### src/rtl/instruction_decode_stage_pkg.sv
// Shared MIPS decode constants: control-bus widths, control bit positions and
// the immediate-extension opcodes used by the ID stage.
package instruction_decode_stage_pkg;

  localparam int DEF_NB_CTRL_WB  = 2;
  localparam int DEF_NB_CTRL_MEM = 3;
  localparam int DEF_NB_CTRL_EX  = 7;

  localparam int WB_REGWRITE  = 1;
  localparam int WB_MEMTOREG  = 0;
  localparam int MEM_BRANCH   = 2;
  localparam int MEM_MEMREAD  = 1;
  localparam int MEM_MEMWRITE = 0;
  localparam int EX_REGDST    = 6;
  localparam int EX_ALUSRC    = 5;
  localparam int EX_JUMP      = 4;

  localparam logic [5:0] OP_ANDI = 6'h0C;
  localparam logic [5:0] OP_ORI  = 6'h0D;
  localparam logic [5:0] OP_XORI = 6'h0E;
  localparam logic [5:0] OP_LUI  = 6'h0F;

  typedef enum logic [1:0] {EXT_SIGN, EXT_ZERO, EXT_UPPER} ext_kind_e;

  // Logical immediates are unsigned, lui places the immediate in the top half.
  function automatic ext_kind_e ext_kind(input logic [5:0] op);
    case (op)
      OP_ANDI, OP_ORI, OP_XORI: return EXT_ZERO;
      OP_LUI:                   return EXT_UPPER;
      default:                  return EXT_SIGN;
    endcase
  endfunction

endpackage

### src/rtl/instruction_decode_stage_if.sv
// IF/ID-to-ID/EX bus of the decode stage; master drives the IF/ID side and
// write-back, slave is the decode stage itself.
interface instruction_decode_stage_if
  import instruction_decode_stage_pkg::*;
#(
  parameter int LEN                  = 32,
  parameter int NB_ADDRESS_REGISTROS = 5,
  parameter int NB_CTRL_WB           = DEF_NB_CTRL_WB,
  parameter int NB_CTRL_MEM          = DEF_NB_CTRL_MEM,
  parameter int NB_CTRL_EX           = DEF_NB_CTRL_EX,
  parameter int NB_STALL_CNT         = 16
);
  logic                            i_valid;
  logic [LEN-1:0]                  i_instruccion;
  logic [LEN-1:0]                  i_adder_pc;
  logic [NB_CTRL_WB-1:0]           i_ctrl_wb;
  logic [NB_CTRL_MEM-1:0]          i_ctrl_mem;
  logic [NB_CTRL_EX-1:0]           i_ctrl_ex;
  logic                            i_RegWrite;
  logic [NB_ADDRESS_REGISTROS-1:0] i_write_reg;
  logic [LEN-1:0]                  i_write_data;
  logic                            i_flush;
  logic                            o_stall;
  logic                            o_valid;
  logic [LEN-1:0]                  o_adder_pc;
  logic [LEN-1:0]                  o_dato1;
  logic [LEN-1:0]                  o_dato2;
  logic [LEN-1:0]                  o_sign_extend;
  logic [NB_ADDRESS_REGISTROS-1:0] o_rs;
  logic [NB_ADDRESS_REGISTROS-1:0] o_rt;
  logic [NB_ADDRESS_REGISTROS-1:0] o_rd;
  logic [NB_ADDRESS_REGISTROS-1:0] o_shamt;
  logic [NB_CTRL_WB-1:0]           o_ctrl_wb;
  logic [NB_CTRL_MEM-1:0]          o_ctrl_mem;
  logic [NB_CTRL_EX-1:0]           o_ctrl_ex;
  logic [NB_STALL_CNT-1:0]         o_stall_count;

  modport master (
    output i_valid, i_instruccion, i_adder_pc, i_ctrl_wb, i_ctrl_mem, i_ctrl_ex,
           i_RegWrite, i_write_reg, i_write_data, i_flush,
    input  o_stall, o_valid, o_adder_pc, o_dato1, o_dato2, o_sign_extend,
           o_rs, o_rt, o_rd, o_shamt, o_ctrl_wb, o_ctrl_mem, o_ctrl_ex, o_stall_count
  );

  modport slave (
    input  i_valid, i_instruccion, i_adder_pc, i_ctrl_wb, i_ctrl_mem, i_ctrl_ex,
           i_RegWrite, i_write_reg, i_write_data, i_flush,
    output o_stall, o_valid, o_adder_pc, o_dato1, o_dato2, o_sign_extend,
           o_rs, o_rt, o_rd, o_shamt, o_ctrl_wb, o_ctrl_mem, o_ctrl_ex, o_stall_count
  );
endinterface

### src/rtl/instruction_decode_stage_reg_file_bypass.sv
// MIPS register file with write-through bypass: a same-cycle write-back to a
// register being read is forwarded to the read port.
module reg_file_bypass #(
  parameter int LEN                  = 32,
  parameter int CANTIDAD_REGISTROS   = 32,
  parameter int NB_ADDRESS_REGISTROS = $clog2(CANTIDAD_REGISTROS)
) (
  input  logic                            i_clk,
  input  logic                            i_rst,
  input  logic                            i_we,
  input  logic [NB_ADDRESS_REGISTROS-1:0] i_waddr,
  input  logic signed [LEN-1:0]           i_wdata,
  input  logic [NB_ADDRESS_REGISTROS-1:0] i_raddr1,
  input  logic [NB_ADDRESS_REGISTROS-1:0] i_raddr2,
  output logic signed [LEN-1:0]           o_rdata1,
  output logic signed [LEN-1:0]           o_rdata2
);
  logic signed [LEN-1:0] regs [CANTIDAD_REGISTROS];
  logic                  wr_en;

  assign wr_en = i_we && (i_waddr != '0);

  always_ff @(posedge i_clk or posedge i_rst) begin
    if (i_rst) begin
      for (int i = 0; i < CANTIDAD_REGISTROS; i++) regs[i] <= '0;
    end else if (wr_en) begin
      regs[i_waddr] <= i_wdata;
    end
  end

  // r0 is hard-wired to zero even if the array entry were ever disturbed.
  always_comb begin
    o_rdata1 = '0;
    o_rdata2 = '0;
    if (i_raddr1 != '0) o_rdata1 = (wr_en && i_waddr == i_raddr1) ? i_wdata : regs[i_raddr1];
    if (i_raddr2 != '0) o_rdata2 = (wr_en && i_waddr == i_raddr2) ? i_wdata : regs[i_raddr2];
  end
endmodule

### src/rtl/instruction_decode_stage.sv
// MIPS ID stage: field decode, immediate extension, load-use hazard detection
// with stall counting, and the ID/EX pipeline register.
module instruction_decode_stage
  import instruction_decode_stage_pkg::*;
#(
  parameter int LEN                  = 32,
  parameter int CANTIDAD_REGISTROS   = 32,
  parameter int NB_ADDRESS_REGISTROS = $clog2(CANTIDAD_REGISTROS),
  parameter int NB_CTRL_WB           = DEF_NB_CTRL_WB,
  parameter int NB_CTRL_MEM          = DEF_NB_CTRL_MEM,
  parameter int NB_CTRL_EX           = DEF_NB_CTRL_EX,
  parameter int NB_STALL_CNT         = 16
) (
  input logic i_clk,
  input logic i_rst,
  instruction_decode_stage_if.slave bus
);
  logic [5:0]                      opcode;
  logic [NB_ADDRESS_REGISTROS-1:0] rs, rt, rd, shamt;
  logic [15:0]                     imm;
  logic signed [LEN-1:0]           rdata1, rdata2, ext_imm;
  logic                            hazard, stall, bubble;

  logic                            vld_p1;
  logic [LEN-1:0]                  pc_p1;
  logic signed [LEN-1:0]           dato1_p1, dato2_p1, sext_p1;
  logic [NB_ADDRESS_REGISTROS-1:0] rs_p1, rt_p1, rd_p1, shamt_p1;
  logic [NB_CTRL_WB-1:0]           wb_p1;
  logic [NB_CTRL_MEM-1:0]          mem_p1;
  logic [NB_CTRL_EX-1:0]           ex_p1;
  logic [NB_STALL_CNT-1:0]         stall_cnt;

  function automatic logic signed [LEN-1:0] extend_imm(input ext_kind_e kind, input logic [15:0] val);
    logic [LEN-1:0] r;
    r = '0;
    case (kind)
      EXT_ZERO:  r[15:0]  = val;
      EXT_UPPER: r[31:16] = val;
      default:   r = {{(LEN-16){val[15]}}, val};
    endcase
    return signed'(r);
  endfunction

  function automatic logic [NB_STALL_CNT-1:0] sat_inc(input logic [NB_STALL_CNT-1:0] v);
    return (&v) ? v : v + NB_STALL_CNT'(1);
  endfunction

  assign opcode  = bus.i_instruccion[31:26];
  assign rs      = NB_ADDRESS_REGISTROS'(bus.i_instruccion[25:21]);
  assign rt      = NB_ADDRESS_REGISTROS'(bus.i_instruccion[20:16]);
  assign rd      = NB_ADDRESS_REGISTROS'(bus.i_instruccion[15:11]);
  assign shamt   = NB_ADDRESS_REGISTROS'(bus.i_instruccion[10:6]);
  assign imm     = bus.i_instruccion[15:0];
  assign ext_imm = extend_imm(ext_kind(opcode), imm);

  reg_file_bypass #(
    .LEN                 (LEN),
    .CANTIDAD_REGISTROS  (CANTIDAD_REGISTROS),
    .NB_ADDRESS_REGISTROS(NB_ADDRESS_REGISTROS)
  ) u_reg_file (
    .i_clk   (i_clk),
    .i_rst   (i_rst),
    .i_we    (bus.i_RegWrite),
    .i_waddr (bus.i_write_reg),
    .i_wdata (signed'(bus.i_write_data)),
    .i_raddr1(rs),
    .i_raddr2(rt),
    .o_rdata1(rdata1),
    .o_rdata2(rdata2)
  );

  // A load in EX whose target is read by the instruction in ID must wait a cycle.
  assign hazard = vld_p1 && mem_p1[MEM_MEMREAD] && (rt_p1 != '0) && bus.i_valid &&
                  ((rt_p1 == rs) || (rt_p1 == rt));
  assign stall  = hazard && !bus.i_flush;
  assign bubble = bus.i_flush || stall || !bus.i_valid;

  // ---- ID -> EX boundary ----
  always_ff @(posedge i_clk or posedge i_rst) begin
    if (i_rst) begin
      vld_p1    <= 1'b0;
      stall_cnt <= '0;
      pc_p1     <= '0;
      dato1_p1  <= '0;
      dato2_p1  <= '0;
      sext_p1   <= '0;
      rs_p1     <= '0;
      rt_p1     <= '0;
      rd_p1     <= '0;
      shamt_p1  <= '0;
      wb_p1     <= '0;
      mem_p1    <= '0;
      ex_p1     <= '0;
    end else begin
      if (stall) stall_cnt <= sat_inc(stall_cnt);
      if (bubble) begin
        vld_p1   <= 1'b0;
        pc_p1    <= '0;
        dato1_p1 <= '0;
        dato2_p1 <= '0;
        sext_p1  <= '0;
        rs_p1    <= '0;
        rt_p1    <= '0;
        rd_p1    <= '0;
        shamt_p1 <= '0;
        wb_p1    <= '0;
        mem_p1   <= '0;
        ex_p1    <= '0;
      end else begin
        vld_p1   <= 1'b1;
        pc_p1    <= bus.i_adder_pc;
        dato1_p1 <= rdata1;
        dato2_p1 <= rdata2;
        sext_p1  <= ext_imm;
        rs_p1    <= rs;
        rt_p1    <= rt;
        rd_p1    <= rd;
        shamt_p1 <= shamt;
        wb_p1    <= bus.i_ctrl_wb;
        mem_p1   <= bus.i_ctrl_mem;
        ex_p1    <= bus.i_ctrl_ex;
      end
    end
  end

  assign bus.o_stall       = stall;
  assign bus.o_valid       = vld_p1;
  assign bus.o_adder_pc    = pc_p1;
  assign bus.o_dato1       = dato1_p1;
  assign bus.o_dato2       = dato2_p1;
  assign bus.o_sign_extend = sext_p1;
  assign bus.o_rs          = rs_p1;
  assign bus.o_rt          = rt_p1;
  assign bus.o_rd          = rd_p1;
  assign bus.o_shamt       = shamt_p1;
  assign bus.o_ctrl_wb     = wb_p1;
  assign bus.o_ctrl_mem    = mem_p1;
  assign bus.o_ctrl_ex     = ex_p1;
  assign bus.o_stall_count = stall_cnt;
endmodule

### src/flat_wrapper.sv
// flat-port wrapper written by rule: the top's interface ports become plain ports
module instruction_decode_stage_flat import instruction_decode_stage_pkg::*;
#(
  parameter int LEN                  = 32,
  parameter int CANTIDAD_REGISTROS   = 32,
  parameter int NB_ADDRESS_REGISTROS = $clog2(CANTIDAD_REGISTROS),
  parameter int NB_CTRL_WB           = DEF_NB_CTRL_WB,
  parameter int NB_CTRL_MEM          = DEF_NB_CTRL_MEM,
  parameter int NB_CTRL_EX           = DEF_NB_CTRL_EX,
  parameter int NB_STALL_CNT         = 16
)
  (i_clk, i_rst, bus_i_valid, bus_i_instruccion, bus_i_adder_pc, bus_i_ctrl_wb, bus_i_ctrl_mem, bus_i_ctrl_ex, bus_i_RegWrite, bus_i_write_reg, bus_i_write_data, bus_i_flush, bus_o_stall, bus_o_valid, bus_o_adder_pc, bus_o_dato1, bus_o_dato2, bus_o_sign_extend, bus_o_rs, bus_o_rt, bus_o_rd, bus_o_shamt, bus_o_ctrl_wb, bus_o_ctrl_mem, bus_o_ctrl_ex, bus_o_stall_count);
  instruction_decode_stage_if #(.LEN(LEN), .NB_ADDRESS_REGISTROS(NB_ADDRESS_REGISTROS), .NB_CTRL_WB(NB_CTRL_WB), .NB_CTRL_MEM(NB_CTRL_MEM), .NB_CTRL_EX(NB_CTRL_EX), .NB_STALL_CNT(NB_STALL_CNT)) bus_i ();
  input logic i_clk;
  input logic i_rst;
  input wire logic [$bits(bus_i.i_valid)-1:0] bus_i_valid;
  input wire logic [$bits(bus_i.i_instruccion)-1:0] bus_i_instruccion;
  input wire logic [$bits(bus_i.i_adder_pc)-1:0] bus_i_adder_pc;
  input wire logic [$bits(bus_i.i_ctrl_wb)-1:0] bus_i_ctrl_wb;
  input wire logic [$bits(bus_i.i_ctrl_mem)-1:0] bus_i_ctrl_mem;
  input wire logic [$bits(bus_i.i_ctrl_ex)-1:0] bus_i_ctrl_ex;
  input wire logic [$bits(bus_i.i_RegWrite)-1:0] bus_i_RegWrite;
  input wire logic [$bits(bus_i.i_write_reg)-1:0] bus_i_write_reg;
  input wire logic [$bits(bus_i.i_write_data)-1:0] bus_i_write_data;
  input wire logic [$bits(bus_i.i_flush)-1:0] bus_i_flush;
  output wire logic [$bits(bus_i.o_stall)-1:0] bus_o_stall;
  output wire logic [$bits(bus_i.o_valid)-1:0] bus_o_valid;
  output wire logic [$bits(bus_i.o_adder_pc)-1:0] bus_o_adder_pc;
  output wire logic [$bits(bus_i.o_dato1)-1:0] bus_o_dato1;
  output wire logic [$bits(bus_i.o_dato2)-1:0] bus_o_dato2;
  output wire logic [$bits(bus_i.o_sign_extend)-1:0] bus_o_sign_extend;
  output wire logic [$bits(bus_i.o_rs)-1:0] bus_o_rs;
  output wire logic [$bits(bus_i.o_rt)-1:0] bus_o_rt;
  output wire logic [$bits(bus_i.o_rd)-1:0] bus_o_rd;
  output wire logic [$bits(bus_i.o_shamt)-1:0] bus_o_shamt;
  output wire logic [$bits(bus_i.o_ctrl_wb)-1:0] bus_o_ctrl_wb;
  output wire logic [$bits(bus_i.o_ctrl_mem)-1:0] bus_o_ctrl_mem;
  output wire logic [$bits(bus_i.o_ctrl_ex)-1:0] bus_o_ctrl_ex;
  output wire logic [$bits(bus_i.o_stall_count)-1:0] bus_o_stall_count;
  assign bus_i.i_valid = bus_i_valid;
  assign bus_i.i_instruccion = bus_i_instruccion;
  assign bus_i.i_adder_pc = bus_i_adder_pc;
  assign bus_i.i_ctrl_wb = bus_i_ctrl_wb;
  assign bus_i.i_ctrl_mem = bus_i_ctrl_mem;
  assign bus_i.i_ctrl_ex = bus_i_ctrl_ex;
  assign bus_i.i_RegWrite = bus_i_RegWrite;
  assign bus_i.i_write_reg = bus_i_write_reg;
  assign bus_i.i_write_data = bus_i_write_data;
  assign bus_i.i_flush = bus_i_flush;
  assign bus_o_stall = bus_i.o_stall;
  assign bus_o_valid = bus_i.o_valid;
  assign bus_o_adder_pc = bus_i.o_adder_pc;
  assign bus_o_dato1 = bus_i.o_dato1;
  assign bus_o_dato2 = bus_i.o_dato2;
  assign bus_o_sign_extend = bus_i.o_sign_extend;
  assign bus_o_rs = bus_i.o_rs;
  assign bus_o_rt = bus_i.o_rt;
  assign bus_o_rd = bus_i.o_rd;
  assign bus_o_shamt = bus_i.o_shamt;
  assign bus_o_ctrl_wb = bus_i.o_ctrl_wb;
  assign bus_o_ctrl_mem = bus_i.o_ctrl_mem;
  assign bus_o_ctrl_ex = bus_i.o_ctrl_ex;
  assign bus_o_stall_count = bus_i.o_stall_count;
  instruction_decode_stage #(.LEN(LEN), .CANTIDAD_REGISTROS(CANTIDAD_REGISTROS), .NB_ADDRESS_REGISTROS(NB_ADDRESS_REGISTROS), .NB_CTRL_WB(NB_CTRL_WB), .NB_CTRL_MEM(NB_CTRL_MEM), .NB_CTRL_EX(NB_CTRL_EX), .NB_STALL_CNT(NB_STALL_CNT)) u_core (.i_clk(i_clk), .i_rst(i_rst), .bus(bus_i));
endmodule
### config.mk
export PLATFORM = ihp-sg13g2
export DESIGN_NAME = instruction_decode_stage_flat
export DESIGN_NICKNAME = d
export VERILOG_FILES = /design/src/rtl/instruction_decode_stage_pkg.sv /design/src/rtl/instruction_decode_stage_if.sv /design/src/rtl/instruction_decode_stage_reg_file_bypass.sv /design/src/rtl/instruction_decode_stage.sv /design/src/flat_wrapper.sv
export SDC_FILE = /design/constraint.sdc
export NUM_CORES = 2
export LEC_CHECK = 0
export BUFFER_PORTS_ARGS = -buffer_cell sg13g2_buf_2
export CAP_MARGIN = 40
export CORE_ASPECT_RATIO = 0.5
export CORE_UTILIZATION = 30
export CTS_CLUSTER_DIAMETER = 100
export CTS_CLUSTER_SIZE = 4
export DETAILED_ROUTE_END_ITERATION = 10
export PLACE_DENSITY_LB_ADDON = 0.15
export SETUP_SLACK_MARGIN = 0.2
export SLEW_MARGIN = 20
export SYNTH_ARGS = -nofsm -noshare
export SYNTH_HDL_FRONTEND = slang
export SYNTH_SLANG_ARGS = --single-unit
### constraint.sdc
create_clock -name i_clk -period 21.7 [get_ports i_clk]
set_input_delay 2.17 -clock i_clk [delete_from_list [all_inputs] [get_ports i_clk]]
set_output_delay 2.17 -clock i_clk [all_outputs]
set_load 0.01 [all_outputs]
# Yosys cells after proc, flatten, opt, wreduce, memory -nomap -nowiden
# Cells that the tools add are included.
word_totals:
  register_bits: 1201
  in_bits: 118
  output_inout_bits: 178
  wordCells: 113
op_classes:
  n_addsub: 1
  n_lt_le_gt_ge: 4
  n_eq_ne: 10
  n_mux: 28
  n_bitwise: 4
  reduce_logical: 21
op_table:
  columns: ["cell", "count"]
  rows:
  - ["$bwmux 1024", 1]
  - ["$mux 32", 13]
  - ["$bmux 32 s5", 2]
  - ["$demux 32 s5", 1]
  - ["$pmux 16 s2", 1]
  - ["$eq 6x4->1 const B", 4]
  - ["$eq 5x5->1", 4]
  - ["$mux 5", 4]
  - ["$reduce_bool 5->1", 4]
  - ["$ge 6x6->1 const B", 3]
  - ["$not 5->6", 3]
  - ["$add 16x1->16 const B", 1]
  - ["$mux 16", 1]
  - ["$reduce_and 16->1", 1]
  - ["$logic_and 1x1->1", 9]
  - ["$mux 7", 1]
  - ["$lt 6x1->1 const B", 1]
  - ["$pmux 2 s2", 1]
  - ["$logic_or 1x1->1", 3]
  - ["$mux 3", 1]
  - ["$reduce_or 3->1", 1]
  - ["$eq 2x1->1 const B", 1]
  - ["$eq 2x2->1 const B", 1]
  - ["$logic_not 1->1", 2]
  - ["4 further kinds", 4]

# Longest topological paths before layout
logic_depth:
  depth_word: 8
  mapped_depth: 11

# By module
# Synthesis repeated with hierarchy kept, for this count alone.
hier_totals:
  cells_unflattened: 4671
  area_unflattened_um2: 113756.5
by_module_without_submodules:
  columns: ["module", "instances", "cells_per_inst", "area_each_um2", "seq_area_each_um2"]
  rows:
  - ["reg_file_bypass", 1, 4073, 101583.7, 48596.9]
  - ["instruction_decode_stage", 1, 598, 12172.8, 8671.0]

# Least setup slack after synthesis
# No wires, ideal clock.
synth_timing:
  path_kind: "input to output"
  from: "input port bus_i_instruccion[24]"
  to: "output port bus_o_stall"
  t_arrival_ns: 2.704
  required_ns: 19.530
  slack_ns: 16.826
  path_stages: 6
  path_buffers: 2
  path_cell_list: "buf_8 xor2_1 nor3_1 a22oi_1 buf_4 nor2_1"
synth_via:
  elab_chain_cells: 4
synth_rtl:
  columns: ["element", "line", "text"]
  rows:
  - ["from (decl)", "flat_wrapper.sv:17", "input wire logic [$bits(bus_i.i_instruccion)-1:0] bus_i_instruccion;"]
  - ["$eq 5x5->1", "instruction_decode_stage.sv:74", "((rt_p1 == rs) || (rt_p1 == rt));"]
  - ["$logic_or 1x1->1", "instruction_decode_stage.sv:74", null]
  - ["$logic_and 1x1->1", "instruction_decode_stage.sv:73", "assign hazard = vld_p1 && mem_p1[MEM_MEMREAD] && (rt_p1 != '0) && bus.i_valid &&"]
  - ["$logic_and 1x1->1", "instruction_decode_stage.sv:75", "assign stall = hazard && !bus.i_flush;"]
  - ["to (decl)", "flat_wrapper.sv:26", "output wire logic [$bits(bus_i.o_stall)-1:0] bus_o_stall;"]
# No other way between the ends.

# Worst setup path in the final report
# Ends and elaborated chain as after synthesis.

==> run_results.csv <==
group,metric,value,unit
run_status,status,"finished, final reports clean",
power_and_ir_drop,power.density,60.6,nW/um^2
worst_setup_path,cp-endpoint,"bus_o_stall",
placed_design,place_inst,4858,
clocking,cts_hold_buf,0,
timing,period_share,26.8,%
timing,slew_headroom,45.5,%
power_and_ir_drop,comb_power_share,9.2,%
worst_setup_path,critPathBufInv,2,
worst_setup_path,crit_type,"input port to output pin",
synth,synth_common_cells,"dfrbpq_1 (1169), mux2_1 (1109), mux4_1 (462), buf_2 (193), nand2_1 (175)",
timing,timing.hold.ws,282,ps
placed_design,io_buffers,295,
power_and_ir_drop,power,7950,uW
clocking,h-tree-depth,6,
floorplan,core,367000,sq um
power_and_ir_drop,power_switching,1480,uW
final_layout,regArea,57300,sq um
routing,drt-pass1-iter-count,5,
global_route,grt_pass1_wl,448000,um
placed_design,place.gp.congestion,0.474,
final_layout,drive_gt1_share,13.6,%
routing,via_per_inst,7.80,
worst_setup_path,slowest_delay,640,ps
routing,vias,41000,
synth,synth_area_leaders,"dfrbpq_1 (52%), mux2_1 (18%), mux4_1 (16%), buf_2 (1.6%), buf_8 (1.5%)",
clocking,postCtsSetupRepairBufs,0,
final_layout,final_nets,5346,
worst_setup_path,reg2reg_from,"u_core.bus.o_rt[4]",
synth,yosys_warnings,1,
floorplan,fp.dieArea,417000,sq um
global_route,grt_util_all_layers,9.85,%
clocking,clk_latency,430,ps
worst_setup_path,path_delay_family,"compound AO/OA/AOI/OAI gates",
worst_setup_path,path_cells,"buf_2 -> xor2_1 -> nor3_1 -> a22oi_1 -> nor2_1 -> buf_2",
power_and_ir_drop,ir_worst_vdd,1040,uV
timing,fanout_violations,0,
synth,ys_seq_area_share,51.6,%
timing,fin_tns_setup,0,ps
timing,fin_skew,23.3,ps
timing,min_period,5820,ps
routing,drtAntennaViolNets,0,
final_layout,final_cells,5257,
floorplan,die_h,465,um
worst_setup_path,worst-path-stages,6,
global_route,grt_pass1_vias,44300,
final_layout,fin_area,131000,sq um
floorplan,start_util,30.2,%
synth,postSynthAreaPerCell,25.8,sq um
clocking,cts_resized,0,
timing,worst_pin_slew,1370,ps
worst_setup_path,cpMostUsedCell,"buf_2",
final_layout,area_delta_synth_final,18.1,%
synth,synth.top_cell.area_share,51.6,%
final_layout,fillCellCount,22000,
worst_setup_path,endpoint_kind,"output pin",
timing,hold_viol,0,
hold_path,hold_path.class,"flop to flop",
clocking,clk_path_buf_depth,4,
synth,synth_area_leader_cell,"dfrbpq_1",
power_and_ir_drop,pwr-share-clk,45.5,%
power_and_ir_drop,leakagePower,15.9,uW
floorplan,num_io_pins,296,
global_route,grt_overflow,0,
worst_setup_path,cp.arrival,3650,ps
power_and_ir_drop,pwr-share-seq,45.2,%
clocking,cts_tree,"built",
floorplan,die_w,896,um
synth,yosysMostFrequentCell,"dfrbpq_1",
synth,synthCells,4304,
routing,post_drt_wl_per_cell,62.6,um
placed_design,hpwl,241000,um
floorplan,core.rowCount,113,
flow_run,maxCapViolCount,0,
worst_setup_path,ff2ff_setup_slack,18130,ps
synth,syn_nets,4422,
power_and_ir_drop,swShare,18.6,%
clocking,root_buffer,"buf_16",
timing,rsz0062_at_grt,"no",
timing,setup_viol,0,
clocking,clk_pin_slew,20,ps
power_and_ir_drop,power.internal,6460,uW
synth,ys_dominant_reg_cell,"dfrbpq_1",
clocking,cts_sinks,1169,
global_route,grt_max_degree,9,
routing,drt_iter0_drc,2126,
timing,slew_violations,0,
synth,ys_ff_latch,1169,
floorplan,num_tap_cells,0,
placed_design,place_area,113000,sq um
worst_setup_path,r2r_cells,8,
final_layout,multiInputGateArea,47400,sq um
worst_setup_path,required,19530,ps
routing,drcViolationCount,0,
timing,max_freq,172,MHz
worst_setup_path,slowest_stage,"a22oi_1",
synth,syn_area,111000,sq um
synth,ys_types,38,
worst_setup_path,worstReg2RegEnd,"u_core.bus.o_dato2[4]",
routing,routed_wl,329000,um
clocking,cts_buffers,366,
worst_setup_path,worstSetupStartpoint,"bus_i_instruccion[24]",
global_route,antenna_found_initial,6,
worst_setup_path,cp-start-kind,"input port",
worst_setup_path,crit_fanout,7,
cell type report:
| class | instances | share of cell area [%] |
|---|---|---|
| Antenna cell | 2 | 0.00830 |
| Clock buffer | 393 | 13.6 |
| Clock inverter | 2 | 0.00968 |
| Inverter | 41 | 0.174 |
| Multi-Input combinational cell | 2575 | 36.1 |
| Sequential cell | 1169 | 43.7 |
| Timing Repair Buffer | 1075 | 6.41 |
per-layer routing:
layer | wire length (um) | share of wire (%) | up-vias | GRT usage (%)
Metal1 | - | - | 19400 | -
Metal4 | 6580 | 2.0 | 20 | 0.277
Metal5 | 162 | 0.049 | - | 0
Metal3 | 168000 | 51 | 654 | 18.2
Metal2 | 155000 | 47 | 20900 | 21.1
metrics by stage:
stage	utilization, %	worst slack, ps
floorplan	-	9520
global placement	30.8	15820
detailed placement	30.8	15740
CTS	35.7	15800
global route	35.7	15740
finish	35.7	15880
flip-flops by register name (all words and copies together) (netlist names), 7 cells and up:
register,cells
u_core.bus.o_adder_pc,32
u_core.bus.o_stall_count,16
u_core.bus.o_dato1,32
u_core.bus.o_ctrl_ex,7
u_core.u_reg_file.regs,992
u_core.bus.o_dato2,32
u_core.bus.o_sign_extend,32
cells in the final DEF (no fill, tap or decap), drive strengths merged, types with 19 or more instances in the layout:
cell,instances
and2,97
nand2,176
buf,1468
o21ai,134
nor2b,25
mux4,462
mux2,1109
a22oi,98
nor2,121
and3,19
a21oi,69
nor3,61
a221oi,73
inv,43
dfrbpq,1169
nand2b,29
power groups by stage:
stage,logic (uW),clock network (uW),registers [uW]
final,736,3620,3600
after global routing,789,3720,3630
after CTS,735,3610,3590
after detailed placement,731,0,3610
after global placement,729,0,3600
after floorplan,574,0,3640
logic make-up after synthesis:
kind of cell / count (synthesis) / synth area share (%)
AOI/OAI and AO/OA: 390 / 3.75
xor gates and xnor gates: 34 / 0.444
buffers and inverters: 560 / 5.77
DFF: 1169 / 51.6
muxes: 1571 / 34.0
and+or+nand+nor: 580 / 4.51
how the worst min path moves through the flow:
stage                                     start  cells after the start                          end  slack [ps]
floorplan           u_core.u_reg_file.regs[386]                      2  u_core.u_reg_file.regs[386]         270
global placement    u_core.bus.o_stall_count[4]                      1  u_core.bus.o_stall_count[4]         280
detailed placement  u_core.bus.o_stall_count[4]                      1  u_core.bus.o_stall_count[4]         280
CTS                 u_core.bus.o_stall_count[4]                      1  u_core.bus.o_stall_count[4]         290
global route        u_core.bus.o_stall_count[4]                      1  u_core.bus.o_stall_count[4]         300
finish              u_core.bus.o_stall_count[4]                      1  u_core.bus.o_stall_count[4]         280
Power figures use the tool's default switching activity.
